<file path="src/rtl/ofdm_intlv_pingpong.sv">
// ofdm_intlv_pingpong
//   802.11a block interleaver that sits between the convolutional encoder and
//   the QAM mapper. Two ping-pong flop banks let one OFDM symbol fill, one coded
//   bit per beat, while the previous symbol drains one subcarrier group of bpsc
//   bits per beat. The modulation mode (1/2/4/6 coded bits per subcarrier) is
//   chosen per symbol.
//
// Ports
//   clk       rising-edge clock
//   reset     asynchronous active-low reset
//   bpsc      mode for the symbol being written; sampled on its first bit
//   in_data   coded bit
//   in_val    in_data valid
//   in_rdy    the write bank can accept a bit
//   out_data  subcarrier group, LSB-aligned, unused upper bits are 0
//   out_bpsc  mode of the symbol being drained (1 when idle)
//   out_last  current group is the final group of its symbol
//   out_val   out_data valid
//   out_rdy   mapper accepts the group
//   clear     synchronous flush of both banks and all counters

module ofdm_intlv_pingpong #(
  parameter int N_SD     = 48,
  parameter int MAX_BPSC = 6,
  parameter int BANK_W   = N_SD * MAX_BPSC
) (
  input  logic                clk,
  input  logic                reset,
  input  logic [2:0]          bpsc,
  input  logic                in_data,
  input  logic                in_val,
  output logic                in_rdy,
  output logic [MAX_BPSC-1:0] out_data,
  output logic [2:0]          out_bpsc,
  output logic                out_last,
  output logic                out_val,
  input  logic                out_rdy,
  input  logic                clear
);

  localparam int KW = $clog2(BANK_W);
  localparam int MW = $clog2(N_SD);
  localparam logic [MW-1:0] M_LAST = MW'(N_SD - 1);

  typedef enum logic [1:0] {
    ST_EMPTY,
    ST_FILLING,
    ST_FULL,
    ST_DRAINING
  } bank_st_t;

  // Any mode outside {1,2,4,6} falls back to BPSK.
  function automatic logic [2:0] legal_bpsc(input logic [2:0] b);
    case (b)
      3'd1, 3'd2, 3'd4, 3'd6: legal_bpsc = b;
      default:                legal_bpsc = 3'd1;
    endcase
  endfunction

  // Index of the final bit of a symbol, NCBPS-1.
  function automatic logic [KW-1:0] last_k(input logic [2:0] b);
    case (b)
      3'd2:    last_k = KW'(2 * N_SD - 1);
      3'd4:    last_k = KW'(4 * N_SD - 1);
      3'd6:    last_k = KW'(6 * N_SD - 1);
      default: last_k = KW'(N_SD - 1);
    endcase
  endfunction

  // Two-step 802.11a permutation from the r = k%16, q = k/16 counters.
  //   i = 3*bpsc*r + q, built from shifts.
  //   Second step with s = max(bpsc/2,1):
  //     s=1 : j = i
  //     s=2 : i mod 2 = q mod 2 and (i-r) mod 2 = (q^r) mod 2, so only bit 0 changes.
  //     s=3 : 18r is a multiple of 3, so i mod 3 = q mod 3 and
  //           (i-r) mod 3 = (q-r) mod 3; both come from the mod-3 shadow counters.
  function automatic logic [KW-1:0] perm_addr(
    input logic [2:0] b,
    input logic [3:0] r,
    input logic [4:0] q,
    input logic [1:0] qm3,
    input logic [1:0] rm3
  );
    logic [KW-1:0] rr;
    logic [KW-1:0] i;
    logic [1:0]    d;
    rr = KW'(r);
    case (b)
      3'd2:    i = (rr << 2) + (rr << 1) + KW'(q);
      3'd4:    i = (rr << 3) + (rr << 2) + KW'(q);
      3'd6:    i = (rr << 4) + (rr << 1) + KW'(q);
      default: i = (rr << 1) + rr + KW'(q);
    endcase
    d = (qm3 >= rm3) ? (qm3 - rm3) : (qm3 + 2'd3 - rm3);
    case (b)
      3'd4:    perm_addr = {i[KW-1:1], q[0] ^ r[0]};
      3'd6:    perm_addr = i - KW'(qm3) + KW'(d);
      default: perm_addr = i;
    endcase
  endfunction

  // First bit of group m inside a bank, m*bpsc.
  function automatic logic [KW-1:0] grp_base(input logic [2:0] b, input logic [MW-1:0] m);
    logic [KW-1:0] mm;
    mm = KW'(m);
    case (b)
      3'd2:    grp_base = mm << 1;
      3'd4:    grp_base = mm << 2;
      3'd6:    grp_base = (mm << 2) + (mm << 1);
      default: grp_base = mm;
    endcase
  endfunction

  logic [BANK_W-1:0] bank [2];
  bank_st_t          st [2];
  logic [2:0]        bank_bpsc [2];
  logic              wr_bank;
  logic              rd_bank;
  logic [KW-1:0]     k;
  logic [3:0]        r;
  logic [4:0]        q;
  logic [1:0]        qm3;
  logic [1:0]        rm3;
  logic [MW-1:0]     m;

  logic [2:0]        wr_bpsc;
  logic [KW-1:0]     wr_addr;
  logic              wr_fire;
  logic              wr_end;
  logic [2:0]        rd_bpsc;
  logic [KW-1:0]     rd_base;
  logic              rd_fire;

  // The mode is taken from the port on the first bit and from the bank afterwards,
  // so mid-symbol changes on bpsc have no effect.
  assign wr_bpsc = (k == '0) ? legal_bpsc(bpsc) : bank_bpsc[wr_bank];
  assign wr_addr = perm_addr(wr_bpsc, r, q, qm3, rm3);
  assign in_rdy  = !clear && ((st[wr_bank] == ST_EMPTY) || (st[wr_bank] == ST_FILLING));
  assign wr_fire = in_val && in_rdy;
  assign wr_end  = (k == last_k(wr_bpsc));

  assign out_val  = (st[rd_bank] == ST_FULL) || (st[rd_bank] == ST_DRAINING);
  assign rd_bpsc  = bank_bpsc[rd_bank];
  assign rd_base  = grp_base(rd_bpsc, m);
  assign rd_fire  = out_val && out_rdy && !clear;
  assign out_bpsc = out_val ? rd_bpsc : 3'd1;
  assign out_last = out_val && (m == M_LAST);

  // Output group is a plain mux from the bank flops; it only moves when m,
  // rd_bank or the bank state move, all of which need an accepted group.
  always_comb begin
    out_data = '0;
    for (int b = 0; b < MAX_BPSC; b++) begin
      if (out_val && (3'(b) < rd_bpsc)) begin
        out_data[b] = bank[rd_bank][rd_base + KW'(b)];
      end
    end
  end

  // Bank contents carry data only and are never reset or flushed.
  always_ff @(posedge clk) begin
    if (wr_fire) begin
      bank[wr_bank][wr_addr] <= in_data;
    end
  end

  // Bank state machines, bank pointers and write/read counters. The write side
  // only touches a bank that is EMPTY/FILLING and the read side only one that is
  // FULL/DRAINING, so both updates can land in the same cycle on different banks.
  always_ff @(posedge clk or negedge reset) begin
    if (!reset) begin
      for (int b = 0; b < 2; b++) begin
        st[b]        <= ST_EMPTY;
        bank_bpsc[b] <= 3'd1;
      end
      wr_bank <= 1'b0;
      rd_bank <= 1'b0;
      k       <= '0;
      r       <= '0;
      q       <= '0;
      qm3     <= '0;
      rm3     <= '0;
      m       <= '0;
    end else if (clear) begin
      for (int b = 0; b < 2; b++) begin
        st[b]        <= ST_EMPTY;
        bank_bpsc[b] <= 3'd1;
      end
      wr_bank <= 1'b0;
      rd_bank <= 1'b0;
      k       <= '0;
      r       <= '0;
      q       <= '0;
      qm3     <= '0;
      rm3     <= '0;
      m       <= '0;
    end else begin
      if (wr_fire) begin
        if (k == '0) begin
          bank_bpsc[wr_bank] <= wr_bpsc;
          st[wr_bank]        <= ST_FILLING;
        end
        if (wr_end) begin
          st[wr_bank] <= ST_FULL;
          wr_bank     <= ~wr_bank;
          k           <= '0;
          r           <= '0;
          q           <= '0;
          qm3         <= '0;
          rm3         <= '0;
        end else begin
          k <= k + KW'(1);
          if (r == 4'd15) begin
            r   <= '0;
            rm3 <= '0;
            q   <= q + 5'd1;
            qm3 <= (qm3 == 2'd2) ? 2'd0 : qm3 + 2'd1;
          end else begin
            r   <= r + 4'd1;
            rm3 <= (rm3 == 2'd2) ? 2'd0 : rm3 + 2'd1;
          end
        end
      end
      if (rd_fire) begin
        if (m == M_LAST) begin
          st[rd_bank] <= ST_EMPTY;
          rd_bank     <= ~rd_bank;
          m           <= '0;
        end else begin
          st[rd_bank] <= ST_DRAINING;
          m           <= m + MW'(1);
        end
      end
    end
  end

endmodule

</file>
<file path="config.mk">
export PLATFORM = ihp-sg13g2
export DESIGN_NAME = ofdm_intlv_pingpong
export DESIGN_NICKNAME = d
export VERILOG_FILES = /design/src/rtl/ofdm_intlv_pingpong.sv
export SDC_FILE = /design/constraint.sdc
export NUM_CORES = 2
export LEC_CHECK = 0
export ABC_AREA = 1
export BUFFER_PORTS_ARGS = -buffer_cell sg13g2_buf_1
export CAP_MARGIN = 20
export CORE_ASPECT_RATIO = 1.25
export CORE_MARGIN = 18
export CORE_UTILIZATION = 65
export DETAILED_ROUTE_END_ITERATION = 8
export PLACE_DENSITY = 0.92
export SYNTH_ARGS = -nofsm -noshare
export SYNTH_HDL_FRONTEND = slang
export SYNTH_SLANG_ARGS = --single-unit
</file>
<file path="constraint.sdc">
create_clock -name clk -period 4.4 [get_ports clk]
set_input_delay 0.44 -clock clk [delete_from_list [all_inputs] [get_ports clk]]
set_output_delay 0.44 -clock clk [all_outputs]
set_load 0.01 [all_outputs]
</file>
==> flow_summary.ini <==
[pwr]
powerDensity_nw_per_um2 = 180
p_leak_nw = 2930
peakVddDrop_uv = 6230
report.power.total_mw = 17.4

[worst_setup_path]
critPathRequiredTime_ns = 3.96
cp-end-kind = output pin
cp-start-kind = flop
worst_ep_arrival_time_ns = 3.82
worstSetupPathType = reg -> out
crit_fanout = 8

[clock_tree]
clk_latency_ns = 0.35
clkTransAtPathRegs_ns = 0.02
htreeDepth = 4
cts-root-buf = buf_16
cts_sinks = 614
cts-hold-fix-buffers = 0
cts_tree = built
numCtsBuffers = 94
cts_buffer_depth = 3

[timing]
fmax_mhz = 235
worst_pin_slew_ns = 0.566
relSlewSlack = 0.774
hold_viol_final = 0
setup_violations = 0
fanout_violations = 1
period_minus_slack_ns = 4.26
drv_slew = 0
finClkSkew_ns = 0.0199
whs_ns = 0.281
fin_crit_sh = 0.968

[yosys]
syn_avg_cell_area_um2 = 12.6
synth.distinct_cells = 37
synth_area_um2 = 88600
ys_seq_area_frac = 0.339
ys_seq_elements = 614
yosysWarnings = 1
synth_cells = 7056
yosys_most_used_dff = dfrbpq_1

[grt]
grt_pass1_wl_um = 363000
use_metal3 = 0.262
grt_overflow = 0
gr-usage-metal2 = 0.456
antenna_found_initial = 1
grt.busiest_layer = Metal2
use_metal4 = 0.0517
grt_pass1_vias = 49500
groute.usage.overall = 0.187
grt_max_degree = 17

[floorplanning]
num_rows = 108
die_x_um = 366
chipHeight_um = 449
coreArea_um2 = 135000
start_util = 0.658
taps = 0
num_io_pins = 21
dieArea_um2 = 164000

[route]
dr.pass1.iters = 6
routed_via_density = 7.07
wirelength_um = 246000
vias = 56700
drtIter0Drc = 7386
routedWlPerCell_um = 30.6
drc = 0
ant_nets = 0

[placed_design]
gp_congestion = 0.749
portBuffers = 20
post-place-cells = 7896
dp_hpwl_um = 187000

[layout]
final_cells = 8030
drive_gt1_frac = 0.0679
ff_latch_area_um2 = 30100
multiInputGateArea_um2 = 48600
areaGrowthSynthToFinish_pct = 9.27
fillerInstances = 5991
antenna_cells = 0
nNetsFinal = 8037

[run_status]
outcome = finished, violations left
violations = fanout limit

[hold_path]
hold_path_class = reg -> reg

[run]
cap_violations = 0
## per-layer routing
metal / share of wire / vias to the layer above / wire (um)
Metal1: - / 25300 / -
Metal2: 0.41 / 25500 / 102000
Metal3: 0.39 / 5635 / 94900
Metal4: 0.19 / 340 / 46900
Metal5: 0.0097 / - / 2400
## sequential cells by signal (all words and copies together) (netlist names)
| signal | cells |
|---|---|
| st | 2 |
| rm3 | 2 |
| qm3 | 2 |
| m | 6 |
| k | 9 |
| wr_bank | 1 |
| q | 5 |
| bank | 576 |
| rd_bank | 1 |
| bank_bpsc | 6 |
| r | 4 |
## path summary, 6_finish.rpt
path / startpoint / endpoint / slack, ns / depth (start not counted)
setup / recovery: rd_bank / out_data[2] / 0.14 / 23
setup reg to reg: r[1] / bank[1][101] / 0.28 / 29
max in group asynchronous: reset / m[5] / 3.32 / 3
hold reg to reg: bank[0][233] / bank[0][233] / 0.28 / 2
hold / removal: bank[0][233] / bank[0][233] / 0.28 / 2
min in group asynchronous: reset / q[3] / 0.49 / 1
## placed cells by master, fill, tap and decap left out, types with 17 or more instances in the layout
cell / synthesis / layout
nor4_1: 20 / 18
xor2_1: 17 / 17
inv_1: 306 / 303
mux2_1: 56 / 56
a21o_1: 18 / 18
xnor2_1: 38 / 38
nand2_2: 18 / 27
nor2_1: 400 / 389
tiehi: 1 / 576
dfrbpq_1: 614 / 613
buf_16: 26 / 97
nor2_2: 29 / 40
nand3_1: 1293 / 1293
buf_1: 432 / 924
a221oi_1: 22 / 22
nor3_2: 256 / 257
buf_2: 106 / 80
a22oi_1: 54 / 54
nand2b_1: 360 / 360
nor3_1: 33 / 32
nand2_1: 1619 / 1610
o21ai_1: 784 / 784
nor2b_1: 24 / 24
a21oi_1: 310 / 308
inv_2: 13 / 17
## logic make-up (layout without fill, tap and decap cells)
kind of cell	after synthesis	in the layout	share of synthesized area
AOI/OAI and AO/OA	1189	1189	0.125
xor gates and xnor gates	55	55	0.00901
buffers and inverters	1040	1439	0.113
DFF	614	614	0.339
muxes	56	56	0.0115
other	1	576	0.0000819
and+or+nand+nor	4101	4101	0.402
## worst max-delay path, cell delays in order, from the launching register on
cell      delay, ns
dfrbpq_2       0.21
inv_1          0.07
buf_2          0.13
a21o_1         0.14
inv_1          0.07
nor2_1         0.18
nor2_2         0.13
buf_1          0.09
a22oi_1        0.10
nand2_2        0.15
inv_2          0.10
nor2_1         0.11
nor2_1         0.33
buf_1          0.24
buf_1          0.19
nand2_1        0.10
nand3_1        0.06
nand3_1        0.12
nand3_1        0.09
nand3_1        0.12
nand3_1        0.07
nand3_1        0.21
a221oi_1       0.31
buf_2          0.16
## power by group
group          internal (mW)  switching [mW]  total, mW
Sequential              7.72          0.0527       7.77
Combinational           1.37            3.31       4.68
Clock                   3.20            1.76       4.96
Total                   12.3            5.11       17.4
## synthesized netlist by cell type, types with 24 or more instances
library cell | instances | area [um^2]
a21oi_1 | 310 | 2810
a22oi_1 | 54 | 586
buf_1 | 432 | 3140
buf_16 | 26 | 1180
buf_2 | 106 | 962
buf_4 | 79 | 1150
buf_8 | 77 | 1820
dfrbpq_1 | 614 | 30100
inv_1 | 306 | 1670
mux2_1 | 56 | 1020
nand2_1 | 1619 | 11800
nand2b_1 | 360 | 3270
nand3_1 | 1293 | 11700
nor2_1 | 400 | 2900
nor2_2 | 29 | 316
nor2b_1 | 24 | 218
nor3_1 | 33 | 299
nor3_2 | 256 | 4180
o21ai_1 | 784 | 7110
xnor2_1 | 38 | 552
## repair_timing
item,4_1_cts,5_1_grt
pin swaps,1,18
endpoints found under the setup margin,5,235
gates resized for setup,6,59
setup buffers,2,34
## layout make-up
cell class	count	share of cell area
inverters	320	0.0183
flip-flops and latches	614	0.311
tie cells	576	0.0432
repair buffers	1021	0.0801
multi-input cells	5401	0.502
clock inverters	1	0.0000750
clock buffers	97	0.0454
## metrics by stage
step                setup TNS, ns  setup slack (ns)  area [um^2]  utilization
global route               -0.255           -0.0884        96800        0.719
global placement                0             0.259        91900        0.682
detailed placement              0            0.0968        91900        0.682
CTS                             0            0.0269        96300        0.715
floorplan                       0              1.58        92800            -
finish                          0             0.141        96800        0.719
Note: power is estimated with default switching activity, not from simulation.
